[config.mk]
export PLATFORM = asap7
export DESIGN_NAME = image_fetch_ctrl_flat
export DESIGN_NICKNAME = d
export VERILOG_FILES = /design/src/rtl/img_ctrl_pkg.sv /design/src/rtl/image_fetch_ctrl_if.sv /design/src/rtl/image_fetch_ctrl_pix_fifo.sv /design/src/rtl/image_fetch_ctrl.sv /design/src/flat_wrapper.sv
export SDC_FILE = /design/constraint.sdc
export NUM_CORES = 1
export LEC_CHECK = 0
export BUFFER_PORTS_ARGS = -buffer_cell BUFx2_ASAP7_75t_R
export CAP_MARGIN = 30
export CORE_MARGIN = 1
export CORE_UTILIZATION = 55
export CORNER = TC
export CTS_CLUSTER_DIAMETER = 8
export DETAILED_ROUTE_END_ITERATION = 7
export PLACE_DENSITY = 0.77
export SKIP_CTS_REPAIR_TIMING = 1
export SYNTH_ARGS = -nofsm -noshare
export SYNTH_HDL_FRONTEND = slang
export SYNTH_SLANG_ARGS = --single-unit
export TNS_END_PERCENT = 5
[constraint.sdc]
# times in ps, capacitances in fF
create_clock -name CLK -period 889 [get_ports CLK]
set_clock_uncertainty 15 [all_clocks]
set_input_delay 44.45 -clock CLK [delete_from_list [all_inputs] [get_ports CLK]]
set_output_delay 44.45 -clock CLK [all_outputs]
set_load 0.5 [all_outputs]
[src/rtl/img_ctrl_pkg.sv]
// Shared types and defaults for the image fetch controller.
package img_ctrl_pkg;

  typedef enum logic [1:0] {
    IDLE  = 2'd0,
    FETCH = 2'd1,
    DRAIN = 2'd2
  } state_e;

  localparam int IMG_W_DEF      = 256;
  localparam int IMG_H_DEF      = 256;
  localparam int IMG_PIXELS_DEF = IMG_W_DEF * IMG_H_DEF;

  // Index width for a 0..n-1 counter, never narrower than one bit.
  function automatic int idx_w(input int n);
    return (n > 1) ? $clog2(n) : 1;
  endfunction

endpackage

[src/rtl/image_fetch_ctrl_if.sv]
// Downstream pixel stream: valid/ready with row/column tags and end-of-frame.
interface image_fetch_ctrl_if
  import img_ctrl_pkg::*;
#(
  parameter int IMG_W = IMG_W_DEF,
  parameter int IMG_H = IMG_H_DEF
);
  localparam int RW = idx_w(IMG_H);
  localparam int CW = idx_w(IMG_W);

  logic [7:0]    pix_data;
  logic          pix_valid;
  logic          pix_ready;
  logic [RW-1:0] pix_row;
  logic [CW-1:0] pix_col;
  logic          pix_last;

  modport master (
    output pix_data, pix_valid, pix_row, pix_col, pix_last,
    input  pix_ready
  );

  modport slave (
    input  pix_data, pix_valid, pix_row, pix_col, pix_last,
    output pix_ready
  );

endinterface

[src/rtl/image_fetch_ctrl_pix_fifo.sv]
// Small synchronous FIFO holding returned bytes plus the end-of-frame bit.
// Storage is cleared on reset so the idle output reads as zero.
module pix_fifo #(
  parameter int DEPTH = 4,
  parameter int DW    = 9
) (
  input  logic                       clk_i,
  input  logic                       rst_i,
  input  logic                       push_i,
  input  logic [DW-1:0]              din_i,
  input  logic                       pop_i,
  output logic [DW-1:0]              dout_o,
  output logic                       empty_o,
  output logic [$clog2(DEPTH+1)-1:0] count_o
);
  localparam int AW = $clog2(DEPTH);
  localparam int CW = $clog2(DEPTH + 1);

  logic [DW-1:0] mem_q [DEPTH];
  logic [AW-1:0] wr_q, rd_q;
  logic [CW-1:0] cnt_q;
  logic          full, push_ok, pop_ok;

  assign empty_o = (cnt_q == '0);
  assign full    = (cnt_q == CW'(DEPTH));
  assign pop_ok  = pop_i && !empty_o;
  // A pop frees a slot in the same cycle, so a full FIFO may still accept.
  assign push_ok = push_i && (!full || pop_ok);
  assign dout_o  = mem_q[rd_q];
  assign count_o = cnt_q;

  // Pointers wrap naturally because DEPTH is a power of two.
  always_ff @(posedge clk_i) begin
    if (rst_i) begin
      wr_q  <= '0;
      rd_q  <= '0;
      cnt_q <= '0;
      for (int i = 0; i < DEPTH; i++) mem_q[i] <= '0;
    end else begin
      if (push_ok) begin
        mem_q[wr_q] <= din_i;
        wr_q        <= wr_q + AW'(1);
      end
      if (pop_ok) rd_q <= rd_q + AW'(1);
      case ({push_ok, pop_ok})
        2'b10:   cnt_q <= cnt_q + CW'(1);
        2'b01:   cnt_q <= cnt_q - CW'(1);
        default: cnt_q <= cnt_q;
      endcase
    end
  end

endmodule

[src/rtl/image_fetch_ctrl.sv]
// Frame fetch controller: issues IMG_W*IMG_H reads via Lock, buffers the
// returned bytes and streams them out tagged with row/column/last.
// Optional: define FRAME_CHECKSUM_EN to add a 16-bit per-frame byte sum output.
module image_fetch_ctrl
  import img_ctrl_pkg::*;
#(
  parameter int IMG_W      = IMG_W_DEF,
  parameter int IMG_H      = IMG_H_DEF,
  parameter int FIFO_DEPTH = 4
) (
  input  logic       CLK,
  input  logic       RST,
  input  logic       start,
  output logic       busy,
  output logic       done,
  output logic       Lock,
  input  logic [7:0] dina,
  image_fetch_ctrl_if.master pix
`ifdef FRAME_CHECKSUM_EN
  ,
  output logic [15:0] checksum
`endif
);
  localparam int PIX = IMG_W * IMG_H;
  localparam int IW  = $clog2(PIX + 1);
  localparam int RW  = idx_w(IMG_H);
  localparam int CW  = idx_w(IMG_W);
  localparam int FCW = $clog2(FIFO_DEPTH + 1);

  localparam logic [IW-1:0] PIX_L  = IW'(PIX);
  localparam logic [IW-1:0] PIX_M1 = IW'(PIX - 1);

  state_e         state_q, state_d;
  logic [IW-1:0]  issued_q;
  logic           inflight_q;
  logic           done_q, done_d;
  logic [RW-1:0]  row_q;
  logic [CW-1:0]  col_q;
  logic           lock_en, room, xfer, fifo_empty;
  logic [FCW-1:0] fifo_cnt;
  logic [FCW:0]   occ;
  logic [8:0]     fifo_dout;

  // Outstanding bytes = buffered + the one still coming back from memory.
  assign occ  = {1'b0, fifo_cnt} + {{FCW{1'b0}}, inflight_q};
  assign room = occ < (FCW+1)'(FIFO_DEPTH);
  assign xfer = pix.pix_valid && pix.pix_ready;

  assign busy = (state_q != IDLE);
  assign done = done_q;
  assign Lock = lock_en;

  assign pix.pix_valid = !fifo_empty;
  assign pix.pix_data  = fifo_dout[7:0];
  assign pix.pix_last  = !fifo_empty && fifo_dout[8];
  assign pix.pix_row   = row_q;
  assign pix.pix_col   = col_q;

  pix_fifo #(.DEPTH(FIFO_DEPTH), .DW(9)) u_fifo (
    .clk_i   (CLK),
    .rst_i   (RST),
    .push_i  (inflight_q),
    // The byte returning while issued already equals PIX is the final one.
    .din_i   ({inflight_q && (issued_q == PIX_L), dina}),
    .pop_i   (xfer),
    .dout_o  (fifo_dout),
    .empty_o (fifo_empty),
    .count_o (fifo_cnt)
  );

  // State and done-pulse registers.
  always_ff @(posedge CLK) begin
    if (RST) begin
      state_q <= IDLE;
      done_q  <= 1'b0;
    end else begin
      state_q <= state_d;
      done_q  <= done_d;
    end
  end

  // Next state, Lock throttle and end-of-frame detection.
  always_comb begin
    state_d = state_q;
    done_d  = 1'b0;
    lock_en = 1'b0;
    case (state_q)
      IDLE: begin
        if (start) state_d = FETCH;
      end
      FETCH: begin
        lock_en = room && (issued_q < PIX_L);
        if (lock_en && (issued_q == PIX_M1)) state_d = DRAIN;
      end
      DRAIN: begin
        if (xfer && pix.pix_last) begin
          state_d = IDLE;
          done_d  = 1'b1;
        end
      end
      default: state_d = IDLE;
    endcase
  end

  // Read issue counter and the one-cycle memory latency tracker.
  always_ff @(posedge CLK) begin
    if (RST) begin
      issued_q   <= '0;
      inflight_q <= 1'b0;
    end else begin
      inflight_q <= lock_en;
      if (state_q == IDLE && start) issued_q <= '0;
      else if (lock_en)             issued_q <= issued_q + IW'(1);
    end
  end

  // Row/column of the pixel at the FIFO head; cleared after the last one.
  always_ff @(posedge CLK) begin
    if (RST) begin
      row_q <= '0;
      col_q <= '0;
    end else if (xfer) begin
      if (pix.pix_last) begin
        row_q <= '0;
        col_q <= '0;
      end else if (col_q == CW'(IMG_W - 1)) begin
        col_q <= '0;
        row_q <= row_q + RW'(1);
      end else begin
        col_q <= col_q + CW'(1);
      end
    end
  end

`ifdef FRAME_CHECKSUM_EN
  logic [15:0] csum_q;
  assign checksum = csum_q;

  // Running byte sum of the frame; holds after done until the next start.
  always_ff @(posedge CLK) begin
    if (RST)                        csum_q <= '0;
    else if (state_q == IDLE && start) csum_q <= '0;
    else if (xfer)                  csum_q <= csum_q + {8'd0, pix.pix_data};
  end
`endif

endmodule

[src/flat_wrapper.sv]
// flat-port wrapper written by rule: the top's interface ports become plain ports
module image_fetch_ctrl_flat import img_ctrl_pkg::*;
#(
  parameter int IMG_W      = IMG_W_DEF,
  parameter int IMG_H      = IMG_H_DEF,
  parameter int FIFO_DEPTH = 4
)
  (CLK, RST, start, busy, done, Lock, dina, pix_pix_data, pix_pix_valid, pix_pix_row, pix_pix_col, pix_pix_last, pix_pix_ready);
  image_fetch_ctrl_if #(.IMG_W(IMG_W), .IMG_H(IMG_H)) pix_i ();
  input  logic CLK;
  input  logic RST;
  input  logic start;
  output logic busy;
  output logic done;
  output logic Lock;
  input  logic [7:0] dina;
  output wire logic [$bits(pix_i.pix_data)-1:0] pix_pix_data;
  output wire logic [$bits(pix_i.pix_valid)-1:0] pix_pix_valid;
  output wire logic [$bits(pix_i.pix_row)-1:0] pix_pix_row;
  output wire logic [$bits(pix_i.pix_col)-1:0] pix_pix_col;
  output wire logic [$bits(pix_i.pix_last)-1:0] pix_pix_last;
  input wire logic [$bits(pix_i.pix_ready)-1:0] pix_pix_ready;
  assign pix_pix_data = pix_i.pix_data;
  assign pix_pix_valid = pix_i.pix_valid;
  assign pix_pix_row = pix_i.pix_row;
  assign pix_pix_col = pix_i.pix_col;
  assign pix_pix_last = pix_i.pix_last;
  assign pix_i.pix_ready = pix_pix_ready;
  image_fetch_ctrl #(.IMG_W(IMG_W), .IMG_H(IMG_H), .FIFO_DEPTH(FIFO_DEPTH)) u_core (.CLK(CLK), .RST(RST), .start(start), .busy(busy), .done(done), .Lock(Lock), .dina(dina), .pix(pix_i));
endmodule
[asap7_excerpts/config.mk]
# Some lines of asap7/config.mk
# A value set with ?= is a default, which the design's own settings replace.
export DONT_USE_CELLS          = *x1p*_ASAP7* *xp*_ASAP7*
export DONT_USE_CELLS          += SDF* ICG*
export IO_PLACER_H             ?= M4
export IO_PLACER_V             ?= M5
export PLACE_DENSITY ?= 0.60
export MIN_ROUTING_LAYER       ?= M2
export MIN_CLK_ROUTING_LAYER   ?= M4
export MAX_ROUTING_LAYER       ?= M7
[asap7_excerpts/tech.lef]
# Some lines of asap7/lef/asap7_tech_1x_201209.lef
LAYER M1
  TYPE ROUTING ;
  DIRECTION VERTICAL ;
  PITCH 0.036 ;
  WIDTH 0.018 ;
END M1
LAYER M2
  TYPE ROUTING ;
  DIRECTION HORIZONTAL ;
  WIDTH 0.018 ;
  PITCH 0.045 0.036 ;
END M2
LAYER M3
  TYPE ROUTING ;
  DIRECTION VERTICAL ;
  PITCH 0.036 ;
  WIDTH 0.018 ;
END M3
LAYER M4
  TYPE ROUTING ;
  DIRECTION HORIZONTAL ;
  PITCH 0.048 ;
  WIDTH 0.024 ;
END M4
LAYER M5
  TYPE ROUTING ;
  DIRECTION VERTICAL ;
  PITCH 0.048 ;
  WIDTH 0.024 ;
END M5
LAYER M6
  TYPE ROUTING ;
  DIRECTION HORIZONTAL ;
  PITCH 0.064 ;
  WIDTH 0.032 ;
END M6
LAYER M7
  TYPE ROUTING ;
  DIRECTION VERTICAL ;
  PITCH 0.064 ;
  WIDTH 0.032 ;
  TYPE ROUTING ;
  DIRECTION VERTICAL ;
END M7
# Some lines of asap7/lef/asap7sc7p5t_28_R_1x_220121a.lef
SITE asap7sc7p5t
  CLASS CORE ;
  SIZE 0.054 BY 0.270 ;
END asap7sc7p5t
[asap7_excerpts/setRC.tcl]
# Some lines of asap7/setRC.tcl
# kohm/um and fF/um, for estimates until the routed wires are extracted.
set_layer_rc -layer M2 -resistance 4.62311E-02 -capacitance 1.84542E-01
set_layer_rc -layer M3 -resistance 3.63251E-02 -capacitance 1.53955E-01
set_layer_rc -layer M4 -resistance 2.03083E-02 -capacitance 1.89434E-01
set_layer_rc -layer M5 -resistance 1.93005E-02 -capacitance 1.71593E-01
set_layer_rc -layer M6 -resistance 1.18619E-02 -capacitance 1.76146E-01
set_layer_rc -layer M7 -resistance 1.25311E-02 -capacitance 1.47030E-01
set_wire_rc -signal -resistance 3.23151E-02 -capacitance 1.73323E-01
set_wire_rc -clock -resistance 5.13971E-02 -capacitance 1.44549E-01
[asap7_excerpts/cells.lib]
/* An excerpt, not the whole library; the values are those that the flow read. Cells: for some kinds
   of gate, the type with the most instances after synthesis (run 1). Some cells of the worst setup
   path after synthesis (run 1) are included. Some of that path's arcs have their delay table, with
   only the index points near the path's slews and loads. Units and nominal conditions, the same in
   each file, are given once. Everything else is left out. */
/* asap7/lib/NLDM/asap7sc7p5t_AO_RVT_TT_nldm_211120.lib.gz */
library (asap7sc7p5t_AO_RVT_TT_nldm_211120) {
  delay_model : table_lookup;
  capacitive_load_unit (1,ff);
  leakage_power_unit : "1pW";
  time_unit : "1ps";
  voltage_unit : "1V";
  nom_temperature : 25;
  nom_voltage : 0.7;
  operating_conditions (PVT_0P7V_25C) {
    process : 1;
    temperature : 25;
    voltage : 0.7;
  }
  lu_table_template (delay_template_7x7_x1) {
    variable_1 : input_net_transition;
    variable_2 : total_output_net_capacitance;
  }
  cell (AO21x1_ASAP7_75t_R) {
    area : 0.08748;
    leakage_power () {
      value : 121.333;
    }
    pin (Y) {
      direction : output;
      function : "(A1 * A2) + (B)";
    }
    pin (A1) {
      direction : input;
      capacitance : 0.556025;
    }
    pin (A2) {
      direction : input;
      capacitance : 0.57002;
    }
    pin (B) {
      direction : input;
      capacitance : 0.570737;
    }
  }
  cell (AOI211x1_ASAP7_75t_R) {
    area : 0.17496;
    pin (Y) {
      direction : output;
      function : "(!A1 * !B * !C) + (!A2 * !B * !C)";
      timing () {
        related_pin : "A1";
        timing_sense : negative_unate;
        timing_type : combinational;
        cell_rise (delay_template_7x7_x1) {
          index_1 ("20, 40");
          index_2 ("0.72, 1.44, 2.88");
          values ( \
            "16.7554, 21.014, 29.3844", \
            "19.8309, 24.6041, 33.4553" \
          );
        }
      }
    }
    pin (A1) {
      direction : input;
      capacitance : 0.821352;
    }
    pin (A2) {
      direction : input;
      capacitance : 0.905058;
    }
    pin (B) {
      direction : input;
      capacitance : 0.880672;
    }
    pin (C) {
      direction : input;
      capacitance : 0.96419;
    }
  }
}
/* asap7/lib/NLDM/asap7sc7p5t_INVBUF_RVT_TT_nldm_220122.lib.gz */
library (asap7sc7p5t_INVBUF_RVT_TT_nldm_211120) {
  lu_table_template (delay_template_7x7_x1) {
    variable_1 : input_net_transition;
    variable_2 : total_output_net_capacitance;
  }
  cell (BUFx6f_ASAP7_75t_R) {
    area : 0.1458;
    pin (Y) {
      direction : output;
      function : "A";
      timing () {
        related_pin : "A";
        timing_sense : positive_unate;
        timing_type : combinational;
        cell_fall (delay_template_7x7_x1) {
          index_1 ("10, 20, 40");
          index_2 ("2.88, 5.76");
          values ( \
            "17.6858, 19.9362", \
            "21.2604, 23.4789", \
            "27.2737, 29.6023" \
          );
        }
      }
    }
    pin (A) {
      direction : input;
      capacitance : 1.20287;
    }
  }
  cell (INVx1_ASAP7_75t_R) {
    area : 0.04374;
    leakage_power () {
      value : 51.1588;
    }
    pin (Y) {
      direction : output;
      function : "!A";
    }
    pin (A) {
      direction : input;
      capacitance : 0.619928;
    }
  }
}
/* asap7/lib/NLDM/asap7sc7p5t_SEQ_RVT_TT_nldm_220123.lib */
library (asap7sc7p5t_SEQ_RVT_TT_nldm_220123) {
  lu_table_template (delay_template_7x7) {
    variable_1 : input_net_transition;
    variable_2 : total_output_net_capacitance;
  }
  cell (DFFHQNx1_ASAP7_75t_R) {
    area : 0.2916;
    leakage_power () {
      value : 229.737;
    }
    pin (QN) {
      direction : output;
      function : "IQN";
      timing () {
        related_pin : "CLK";
        timing_sense : non_unate;
        timing_type : rising_edge;
        cell_fall (delay_template_7x7) {
          index_1 ("5, 10");
          index_2 ("2.88, 5.76");
          values ( \
            "58.9449, 71.3712", \
            "60.6831, 73.1098" \
          );
        }
      }
    }
    pin (CLK) {
      direction : input;
      capacitance : 0.474736;
    }
    pin (D) {
      direction : input;
      capacitance : 0.558822;
    }
    ff (IQN,IQNN) {
      clocked_on : "CLK";
      next_state : "!D";
    }
  }
}
/* asap7/lib/NLDM/asap7sc7p5t_SIMPLE_RVT_TT_nldm_211120.lib.gz */
library (asap7sc7p5t_SIMPLE_RVT_TT_nldm_211120) {
  lu_table_template (delay_template_7x7_x1) {
    variable_1 : input_net_transition;
    variable_2 : total_output_net_capacitance;
  }
  cell (AND3x1_ASAP7_75t_R) {
    area : 0.08748;
    leakage_power () {
      value : 100.76;
    }
    pin (Y) {
      direction : output;
      function : "(A * B * C)";
    }
    pin (A) {
      direction : input;
      capacitance : 0.589755;
    }
    pin (B) {
      direction : input;
      capacitance : 0.553015;
    }
    pin (C) {
      direction : input;
      capacitance : 0.55229;
    }
  }
  cell (NAND2x1_ASAP7_75t_R) {
    area : 0.08748;
    leakage_power () {
      value : 91.2355;
    }
    pin (Y) {
      direction : output;
      function : "(!A) + (!B)";
    }
    pin (A) {
      direction : input;
      capacitance : 0.990183;
    }
    pin (B) {
      direction : input;
      capacitance : 0.990331;
    }
  }
  cell (OR2x2_ASAP7_75t_R) {
    area : 0.08748;
    pin (Y) {
      direction : output;
      function : "(A) + (B)";
      timing () {
        related_pin : "B";
        timing_sense : positive_unate;
        timing_type : combinational;
        cell_fall (delay_template_7x7_x1) {
          index_1 ("20, 40");
          index_2 ("1.44, 2.88");
          values ( \
            "27.3217, 30.7461", \
            "33.2661, 36.7419" \
          );
        }
      }
    }
    pin (A) {
      direction : input;
      capacitance : 0.506717;
    }
    pin (B) {
      direction : input;
      capacitance : 0.520764;
    }
  }
}
# == Word-level counts from Yosys, hierarchy flattened ==
# Memories as Yosys holds them, arrays and structs flattened. A register that Yosys moved wholly into a read port is not among the register bits.
# Cells that the tools add are included.
# classes
add_sub_neg,8
n_lt_le_gt_ge,2
eq_ne,11
muxes,21
bitwise_logic,1
reduce_logical,22
# op_table
op,count
8-bit 2-to-1 mux,4
17-bit by 1-bit adder with 17-bit output (second input constant),1
17-bit by 16-bit equality test with 1-bit output (second input constant),1
17-bit equality test (second input constant),1
17-bit less-than comparator (second input constant),1
8-bit by 1-bit adder with 8-bit output (second input constant),2
2-bit 2-to-1 mux,6
1-bit logical AND,9
9-bit 2-to-1 mux,1
9-bit OR reduction,1
8-bit equality test (second input constant),1
1-bit 2-to-1 mux,8
2-bit case mux with 3 select lines,1
3-bit case mux with 2 select lines,1
2-bit nonzero test,3
2-bit by 1-bit adder with 2-bit output (second input constant),2
3-bit by 1-bit adder with 4-bit output,1
2-bit by 1-bit equality test with 1-bit output (second input constant),2
2-bit equality test (second input constant),2
4-bit by 3-bit less-than comparator with 1-bit output (second input constant),1
2-bit by 1-bit inequality test with 1-bit output (second input constant),2
2-bit OR reduction,2
3-bit by 1-bit adder with 3-bit output (second input constant),1
3-bit equality test (second input constant),1
other kinds (9),10
# word_totals
regBits,44
ramBits,36
out_inout_bits,29
elab_cells,75
n_memories,1
# mem_list
memory,words,width,rd,rd_clocked_by_memory_dff,write_ports,line_no,source
u_core.u_fifo.mem_q,4,9,1,1,4,image_fetch_ctrl_pix_fifo.sv:19,logic [DW-1:0] mem_q [DEPTH];

# == Longest topological paths before layout ==
# Gate-level depths: netlist (run 1).
# depth
depth_word,11
depth_mapped,8

# == Hierarchy ==
# From an unflattened synthesis (run 1), not the netlist that was laid out.
# hier_totals
hier_cells,506
hier_area_um2,62.227
# modules_own_cells
mod,n_inst,cells_each,area_per_inst_um2,seq_area_each_um2
pix_fifo,1,279,34.248,13.122
image_fetch_ctrl,1,227,27.979,10.789

# == Least setup slack after synthesis (run 1) ==
# No wires, ideal clock.
# synth_timing
path_type,reg2reg
from,register u_core.issued_q[0]
to,register u_core.state_q[1]
arrival_ps,295.0
path_slack_ps,558.9
path_stages_with_launch,7
period_less_slack_ps,330.1
cell_sequence,DFFHQNx1 > OR4x1 > OR5x1 > OR2x2 > BUFx6f > OR4x1 > AOI211x1
# synth_via
elab_chain_cells,5
word_cells_on_any_way,6
classes_between,order compare (1); eq/ne (2); reduce/logical (3)
# synth_lines
element,line_no,source
start: declaration,image_fetch_ctrl.sv:34,logic [IW-1:0] issued_q;
start signal: assignment,image_fetch_ctrl.sv:113,else if (lock_en) issued_q <= issued_q + IW'(1);
17-bit less-than comparator,image_fetch_ctrl.sv:92,lock_en = room && (issued_q < PIX_L);
1-bit logical AND,image_fetch_ctrl.sv:92,
1-bit logical AND (*),image_fetch_ctrl.sv:93,if (lock_en && (issued_q == PIX_M1)) state_d = DRAIN;
2-bit by 1-bit inequality test with 1-bit output (no source line) (*),n/a,
3-bit AND reduction (no source line) (*),n/a,
end signal: assignment,image_fetch_ctrl.sv:77,state_q <= state_d;
end: declaration,image_fetch_ctrl.sv:33,"state_e state_q, state_d;"
# Mark *: on every way between the ends. The rest lies on a longest branch, timed or not.
# A chain may end at the register's enable or synchronous reset.

# == The excerpt's cells in the synthesized netlist (run 1) ==
# synth_cell_usage
cell_type,count,total_area_um2
DFFHQNx1,82,23.911
INVx1,60,2.624
AO21x1,40,3.499
AND3x1,39,3.412
NAND2x1,27,2.362
AOI211x1,4,0.700
OR2x2,4,0.350
BUFx6f,1,0.146
other types (20),200,21.374
all cells,457,58.378

# == Slew, load and delay along the worst setup path after synthesis (run 1) ==
# No wires, ideal clock.
# synth_path_start
path_type,reg2reg
launch_clock_arrival_ps,0.0
# synth_arcs
cell_type,pins,edges,input_transition_ps,load_cap_fF,arc_delay_ps
DFFHQNx1,CLK -> QN,rise -> fall,0.0,4.35,63.5
OR4x1,A -> Y,fall -> fall,44.2,3.60,54.9
OR5x1,E -> Y,fall -> fall,33.7,3.81,66.3
OR2x2,B -> Y,fall -> fall,37.6,1.20,32.0
BUFx6f,A -> Y,fall -> fall,11.2,4.66,19.5
OR4x1,C -> Y,fall -> fall,10.0,1.78,42.7
AOI211x1,A1 -> Y,fall -> rise,21.8,0.56,16.1
# synth_path_end
arrival_ps,295.0
t_required_ps,853.8
path_slack_ps,558.9

==> results of run 1 <==
power breakdown:
group	internal [uW]	switching [uW]	total, uW
sequential	112	3.50	116
combinational	10.2	11.3	21.6
clock	22.5	35.8	58.2
total	145	50.6	196
final cells by class:
cell class,count,area (sq um),share of cell area [%]
Multi-Input combinational cell,289,29.86,46.44
Clock buffer,14,1.283,1.995
Clock inverter,1,0.07290,0.1134
Sequential cell,82,23.91,37.19
Timing Repair Buffer,60,4.389,6.825
Tap cell,74,2.158,3.356
Inverter,60,2.624,4.082
cells by family after synthesis:
family                    synth area share [%]
DFF                                      40.96
xor gates and xnor gates                 3.297
and+or+nand+nor                          26.70
AOI/OAI and AO/OA                        21.15
buffers and inverters                    7.892
state kept, by name, summed over array words and instances (netlist names), named ones only:
register / count
u_core.done: 1
u_core.u_fifo.wr_q: 2
u_core.pix.pix_row: 8
u_core.u_fifo.rd_q: 2
u_core.u_fifo.count_o: 3
u_core.pix.pix_col: 8
u_core.inflight_q: 1
u_core.state_q: 2
u_core.issued_q: 17
u_core.u_fifo.mem_q: 36
metrics by stage:
| stage | hold slack (ps) | utilization [%] | power, uW | worst slack (ps) |
|---|---|---|---|---|
| after global placement | 43.60 | 60.06 | 140.7 | 479.7 |
| after CTS | -20.78 | 61.38 | 195.0 | 462.2 |
| after detailed placement | 44.00 | 60.06 | 141.1 | 470.8 |
| final | 7.246 | 62.73 | 195.8 | 459.2 |
| after floorplan | 36.54 | - | 136.8 | 558.9 |
| after global routing | 0.6209 | 62.73 | 201.0 | 441.7 |
routing by layer:
metal / GRT usage [%] / vias up / share of wire, %
M1: - / 1663 / -
M3: 16.96 / 173 / 50
M4: 3.776 / 30 / 8.5
M5: 2.281 / 0 / 2.7
M7: 0 / - / 0
M6: 0 / 0 / 0
M2: 18.55 / 2083 / 38
worst paths after layout:
path         cells after the start  slack, ps                   endpoint                     start
max reg2reg                      5        507  u_core.u_fifo.mem_q[0][3]  u_core.u_fifo.count_o[2]
min                              4          7  u_core.u_fifo.mem_q[3][5]                   dina[5]
min reg2reg                      1         43        u_core.issued_q[16]       u_core.issued_q[16]
max                              5        459               pix_pix_last                  register
tightest hold or removal path, delay by kind of cell:
family                 cells  cell delay (ps)
AO/OA/AOI/OAI              1               17
buffers and inverters      2               34
AND/OR/NAND/NOR            1               14
placed cells by master, fill, tap and decap left out:
master and n:
AO32x1 3, XNOR2x2 5, OR4x1 18, BUFx10 1, AOI21x1 6, OR3x1 16
OR5x1 3, AO33x2 2, AND4x1 7, AND3x1 39, OA211x2 16, BUFx2 69
OR2x2 4, AO22x1 10, OAI21x1 16, XOR2x2 7, INVx1 60, DFFHQNx1 82
BUFx4f 3, OA21x2 15, NAND2x1 27, AO21x1 40, NOR3x1 10, NOR2x1 22
AOI211x1 4, AO211x2 1, AND2x2 16, AND5x1 2, INVx3 1, BUFx3 1
==> run_results.csv, run 1 <==
group,metric,value,unit
run_status,status,"finished clean",
clocking,h-tree-depth,3,
drt,wl_m4,88,um
clocking,clk_pin_slew,39,ps
drt,drt_iter0_markers,95,
final_layout,final_area,64.30,sq um
floorplan,pin_count,41,
drt,first_pass_iters,3,
worst_setup_path,cp_max_fo,12,
min_path,hp-class,"in2reg",
worst_setup_path,worstPathCellList,"INVx1 -> OA211x2 -> OAI21x1 -> INVx1 -> BUFx2",
synth,yosysTopAreaCellShare,40.96,%
synth,synth-seq-cells,82,
floorplan,fp.dieH,12.30,um
worst_setup_path,crit_buf_inv,3,
placed_design,dp_cells,546,
power,p_leak,0.05913,uW
sta,rsz0062_at_grt,"false",
synth,synth_cell_types,28,
drt,routed_wl,1.034,mm
worst_setup_path,cpPeakStageDelay,95,ps
synth,synthCells,457,
clocking,root_buffer,"BUFx2",
global_route,grt_overflow_total,0,
final_layout,nNetsFinal,514,
worst_setup_path,critPathSlowestCell,"DFFHQNx1",
placed_design,portBuffers,40,
worst_setup_path,cp.required,830,ps
clocking,cts_tree,"built",
synth,yosysMostFrequentCell,"DFFHQNx1",
clocking,insertion_delay,67,ps
floorplan,die_x,12.30,um
placed_design,dp_hpwl,700.8,um
power,powerDensity,3045,nW/um^2
sta,tightest_slew,183.6,ps
floorplan,coreArea,102.5,sq um
sta,period_share,48.35,%
synth,ys_seq_area_share,40.96,%
synth,syn_avg_cell_area,0.1277,sq um
clocking,numCtsBuffers,9,
synth,synth_common_cells,"DFFHQNx1 (82), INVx1 (60), AO21x1 (40), AND3x1 (39), NAND2x1 (27)",
sta,tns,0,ps
global_route,gr-usage-all-layers,8.508,%
run,maxCapViolCount,0,
synth,async_flop_share,0,%
placed_design,routabilityCongestion,0.5277,
synth,synth-main-ff-cell,"DFFHQNx1",
final_layout,finalNonFillerCells,580,
synth,synth_fp_nets,469,
worst_setup_path,worst_path_most_repeated_cell,"INVx1",
drt,ant_nets,0,
drt,dr_wl_m3,518,um
sta,period_needed,429.8,ps
synth,netlist_area,58.38,sq um
drt,avgViaCountPerCell,6.809,
sta,fmax,2.326,GHz
final_layout,antennaDiodeCount,0,
floorplan,num_rows,37,
global_route,grt_pass1_vias,3701,
worst_setup_path,path_class,"reg2out",
worst_setup_path,start_kind,"register",
drt,drc,0,
worst_setup_path,cp_data_arrival_time,370,ps
drt,m2_length,398,um
final_layout,drive_gt1_share,27.87,%
clocking,clk_path_buf_depth,2,
sta,setup_viol,0,
synth,synth.largest_area_cell,"DFFHQNx1",
sta,final_max_slew_viol_count,0,
drt,wl_per_cell,1.783,um
power,peakVddDrop,0.001275,V
worst_setup_path,crit_family,"compound AO/OA/AOI/OAI gates",
worst_setup_path,crit_path_end_kind,"primary output",
floorplan,die-area,151.3,sq um
final_layout,n_fill_cell,547,
floorplan,initial_core_util,56.96,%
global_route,grt_pass1_wl,1.671,mm
sta,relSlewSlack,42.61,%
sta,hold_violations,0,
clocking,cts_sinks,82,
final_layout,area_growth,10.14,%
synth,yosysWarningCount,1,
global_route,grt_max_degree,37,
placed_design,placed_area,61.56,sq um
drt,vias,3949,
synth,yosys-top-cells-area,"DFFHQNx1 (41%), AO21x1 (6.0%), AND3x1 (5.8%), INVx1 (4.5%), NAND2x1 (4.0%)",
Note: power is estimated with default switching activity, not from simulation.
==> inputs of run 2 (changes only) <==
clock period = 428 ps   (was 889 ps; I/O delays follow)
==> run 2 against run 1 <==
- die area did not move
- sequential share of layout area decreased by 1.8 points
- final cell count up 5.3%
- routed wire length is 0.68% lower
- cell area rose by 5.0%
- setup slack lost 410 ps
- total power grew 110%
- core utilization up 3.1 points
- first-iteration DRC count up 43%
- register-to-register slack lost 430 ps
- global-route usage is 0.28 points lower
- clock power is 130% higher
- critical path type unchanged
- critical endpoint is now pix_pix_data[1]
- largest cell class unchanged
==> run_results.csv, run 2 (synthesized netlist as in run 1, its figures left out) <==
group,metric,value,unit
run_status,status,"finished clean",
drt,routed_wl,1.027,mm
final_layout,nNetsFinal,544,
sta,rsz0062_at_grt,"false",
worst_setup_path,cp.required,392,ps
floorplan,coreArea,102.5,sq um
sta,period_needed,375.4,ps
worst_setup_path,worstPathCellList,"BUFx3 -> NAND2x1 -> OA211x2 -> AO21x1 -> BUFx2",
final_layout,area_growth,15.66,%
floorplan,pin_count,41,
run,maxCapViolCount,0,
drt,drc,0,
clocking,cts_sinks,82,
clocking,clk_pin_slew,49,ps
worst_setup_path,cp_data_arrival_time,339,ps
clocking,insertion_delay,71,ps
worst_setup_path,path_class,"reg2out",
clocking,root_buffer,"BUFx2",
global_route,gr-usage-all-layers,8.230,%
sta,setup_viol,0,
worst_setup_path,cpPeakStageDelay,102,ps
power,p_leak,0.06232,uW
power,p_seq_share,57.0,%
sta,fmax,2.664,GHz
clocking,cts_tree,"built",
global_route,grt_overflow_total,0,
sta,tns,0,ps
sta,period_share,87.71,%
power,combPwrFrac,11.7,%
clocking,clk_path_buf_depth,2,
worst_setup_path,crit_path_end_kind,"primary output",
final_layout,largest_reg_flops,36,
power,power.switching,128.6,uW
drt,vias,4241,
worst_setup_path,cp_max_fo,26,
drt,ant_nets,0,
drt,drt_iter0_markers,136,
power,powerDensity,6232,nW/um^2
power,p_clk_share,31.3,%
sta,fin_ws,52.61,ps
sta,final_max_slew_viol_count,0,
final_layout,reg_top3,"u_core.u_fifo.mem_q: 36 flops, u_core.issued_q: 17 flops",
power,peakVddDrop,0.002428,V
power,p_int,292.2,uW
global_route,grt_max_degree,27,
floorplan,die_x,12.30,um
worst_setup_path,start_kind,"register",
floorplan,fp.dieH,12.30,um
final_layout,antennaDiodeCount,0,
floorplan,initial_core_util,56.96,%
floorplan,num_rows,37,
sta,relSlewSlack,45.41,%
final_layout,largest_register,"u_core.u_fifo.mem_q",
worst_setup_path,critPathSlowestCell,"DFFHQNx1",
floorplan,die-area,151.3,sq um
drt,first_pass_iters,4,
final_layout,final_cell_mix,"BUFx2 (94), DFFHQNx1 (82), INVx1 (60), AO21x1 (40), AND3x1 (39)",
power,p_total,420.8,uW
global_route,grt_pass1_vias,3740,
clocking,numCtsBuffers,9,
clocking,h-tree-depth,3,
placed_design,routabilityCongestion,0.5290,
placed_design,portBuffers,40,
final_layout,mostFrequentLayoutCell,"BUFx2",
placed_design,place_ws,87.52,ps
global_route,grt_pass1_wl,1.664,mm
min_path,hp-class,"in2reg",
final_layout,drive_gt1_share,32.03,%
drt,wl_per_cell,1.681,um
sta,tightest_slew,174.7,ps
final_layout,finalNonFillerCells,611,
final_layout,n_fill_cell,551,
placed_design,dp_hpwl,697,um
drt,avgViaCountPerCell,6.941,
placed_design,dp_cells,550,
power,switching_share,30.55,%
sta,hold_violations,0,
-- run 2: stage by stage --
step / utilization, % / hold slack, ps / instance area [sq um]
finish: 65.87 / 4.448 / 67.52
floorplan: - / 13.49 / 58.38
global placement: 60.40 / 35.74 / 61.91
global route: 65.87 / 0.8984 / 67.52
detailed placement: 60.40 / 35.57 / 61.91
CTS: 62.67 / -50.33 / 64.24
-- run 2: per-layer routing --
| layer | up-vias | routed length, um | GRT usage (%) | share of wire [%] |
|---|---|---|---|---|
| M1 | 1724 | - | - | - |
| M2 | 2295 | 406 | 18.45 | 40 |
| M3 | 182 | 506 | 16.37 | 49 |
| M4 | 40 | 77 | 2.180 | 7.5 |
| M5 | 0 | 37 | 3.216 | 3.6 |
| M6 | 0 | 0 | 0 | 0 |
| M7 | - | 0 | 0 | 0 |
-- run 2: critical path, delay by kind of cell (launching register included) --
| family | cells | cell delay [ps] |
|---|---|---|
| flip-flops | 1 | 102 |
| buffers and inverters | 2 | 81 |
| AO/OA/AOI/OAI | 2 | 61 |
| AND/OR/NAND/NOR | 1 | 15 |
-- run 2: final cells by class --
class | count | area [sq um] | share of cell area (%)
Tap cell | 74 | 2.158 | 3.196
Inverter | 60 | 2.624 | 3.887
Sequential cell | 82 | 23.91 | 35.41
Clock inverter | 7 | 1.677 | 2.483
Multi-Input combinational cell | 289 | 29.86 | 44.22
Timing Repair Buffer | 90 | 6.634 | 9.825
Clock buffer | 9 | 0.6561 | 0.9717
-- run 2: worst paths after layout --
path	startpoint	end	slack, ps	cells after the start
max	register	pix_pix_data[1]	53	5
min	dina[3]	u_core.u_fifo.mem_q[1][3]	4	5
max reg2reg	u_core.u_fifo.count_o[2]	u_core.u_fifo.mem_q[2][3]	72	6
min reg2reg	u_core.issued_q[16]	u_core.issued_q[16]	44	1
-- run 2: power groups by stage --
stage	clock (uW)	sequential, uW	combinational, uW
6_report	132	240	49.3
3_5_place_dp	0	251	43.1
2_1_floorplan	0	248	35.7
5_1_grt	140	240	52.1
3_3_place_gp	0	250	42.7
4_1_cts	133	240	43.3
==> inputs of run 3 (changes only) <==
PLACE_DENSITY = 0.75   (was 0.77)
clock period = 430 ps   (was 428 ps; I/O delays follow)
==> run 3 against run 2 <==
- setup slack got worse by 0.48 ps
- combinational power shrank 1%
- via count is 1.7% lower
- global-route usage is essentially flat
- sequential power is essentially flat
- die area did not move
- critical path depth up 2
- count of clock-buffer cells in the layout rose by 7
- cell area fell by 0.50%
- first-iteration DRC count grew 8.1%
- non-clock buffer count fell by 4
- largest cell class unchanged
==> run_results.csv, run 3 (synthesized netlist as in run 1, its figures left out) <==
group,metric,value,unit
placed_design,dp_hpwl,698.1,um
floorplan,initial_core_util,56.96,%
clocking,cts_tree,"built",
power,p_leak,0.06330,uW
global_route,grt_pass1_vias,3665,
power,combPwrFrac,10.5,%
floorplan,coreArea,102.5,sq um
floorplan,pin_count,41,
clocking,clk_path_buf_depth,2,
final_layout,largest_reg_flops,36,
final_layout,largest_register,"u_core.u_fifo.mem_q",
sta,setup_viol,0,
sta,rsz0062_at_grt,"false",
drt,routed_wl,1.020,mm
power,powerDensity,6918,nW/um^2
drt,drc,0,
placed_design,placed_area,61.91,sq um
sta,tightest_slew,181.2,ps
clocking,cts_sinks,82,
final_layout,n_fill_cell,537,
final_layout,multi_input_area,29.86,sq um
final_layout,drive_gt1_share,31.52,%
power,p_int,355.0,uW
sta,final_max_slew_viol_count,0,
worst_setup_path,crit_path_end_kind,"register",
min_path,hp-class,"in2reg",
final_layout,reg_top3,"u_core.u_fifo.mem_q: 36 flops, u_core.issued_q: 17 flops",
final_layout,area_growth,15.09,%
drt,vias,4168,
sta,hold_violations,0,
drt,ant_nets,0,
floorplan,die-area,151.3,sq um
run,maxCapViolCount,0,
placed_design,place_ws,76.77,ps
floorplan,fp.dieH,12.30,um
placed_design,routabilityCongestion,0.5247,
power,p_clk_share,38.1,%
final_layout,mostFrequentLayoutCell,"BUFx2",
placed_design,portBuffers,40,
worst_setup_path,cp_data_arrival_time,429,ps
sta,relSlewSlack,43.38,%
drt,drt_iter0_markers,147,
final_layout,nNetsFinal,540,
global_route,gr-usage-all-layers,8.249,%
final_layout,antennaDiodeCount,0,
sta,fin_ws,52.13,ps
global_route,grt_overflow_total,0,
sta,period_share,87.88,%
clocking,insertion_delay,67,ps
final_layout,regArea,23.91,sq um
global_route,grt_max_degree,33,
power,power.switching,109.7,uW
global_route,grt_pass1_wl,1.662,mm
drt,first_pass_iters,4,
sta,fmax,2.646,GHz
final_layout,final_area,67.18,sq um
power,peakVddDrop,0.002610,V
power,switching_share,23.61,%
clocking,clk_pin_slew,41,ps
sta,tns,0,ps
sta,hold_ws,5.630,ps
run_status,status,"finished clean",
final_layout,final_cell_mix,"BUFx2 (90), DFFHQNx1 (82), INVx1 (60), AO21x1 (40), AND3x1 (39)",
floorplan,num_rows,37,
drt,wl_per_cell,1.680,um
final_layout,finalNonFillerCells,607,
placed_design,dp_cells,550,
drt,wl_m4,81,um
drt,top_layer_used,"M5",
drt,m2_length,417,um
clocking,numCtsBuffers,9,
clocking,root_buffer,"BUFx2",
floorplan,die_x,12.30,um
worst_setup_path,cp_max_fo,18,
worst_setup_path,cp.required,482,ps
sta,period_needed,377.9,ps
drt,dr_wl_m3,500,um
power,p_seq_share,51.4,%
worst_setup_path,path_class,"reg2reg",
drt,avgViaCountPerCell,6.867,
worst_setup_path,start_kind,"register",
clocking,h-tree-depth,3,
## run 3: cell types whose count changed in the layout (fill, tap and decap cells not counted), sizes merged
cell	delta
BUF	+3
CKINVDC	-4
INV	-3
## run 3: cell type report
class,count,share of cell area (%)
inverters,60,3.906
flip-flops and latches,82,35.59
multi-input cells,289,44.44
repair buffers,86,9.440
clock buffers,16,3.407
well taps,74,3.212
## run 3: stage by stage
step,util [%],total power [uW]
after floorplan,-,282.7
after detailed placement,60.40,292.3
final,65.55,464.8
after global routing,65.55,476.5
after global placement,60.40,291.7
after CTS,62.63,460.5
## run 3: final timing paths
| check | start | endpoint | slack (ps) | depth (start not counted) |
|---|---|---|---|---|
| max | u_core.u_fifo.count_o[1] | u_core.u_fifo.mem_q[0][2] | 52 | 7 |
| min | start | u_core.state_q[0] | 6 | 6 |
| max reg2reg | u_core.u_fifo.count_o[1] | u_core.u_fifo.mem_q[0][2] | 52 | 7 |
| min reg2reg | u_core.state_q[1] | u_core.state_q[0] | 40 | 1 |
## run 3: power groups by stage
stage	combinational [uW]	clock, uW	sequential, uW
5_1_grt	51.4	186	239
4_1_cts	43.3	179	239
2_1_floorplan	35.6	0	247
3_3_place_gp	42.6	0	249
3_5_place_dp	43.1	0	249
6_report	48.8	177	239
## run 3: worst max-delay path: stages (launching register included)
cell,delay [ps]
DFFHQNx1,84
AND2x2,37
AOI211x1,15
BUFx3,30
AND3x1,96
NOR3x1,44
AO21x1,29
BUFx2,19
## run 3: metal layers
layer | vias up | global-route usage [%]
M1 | 1716 | -
M7 | - | 0
M4 | 26 | 2.553
M5 | 0 | 2.336
M6 | 0 | 0
M3 | 193 | 15.84
M2 | 2233 | 19.62
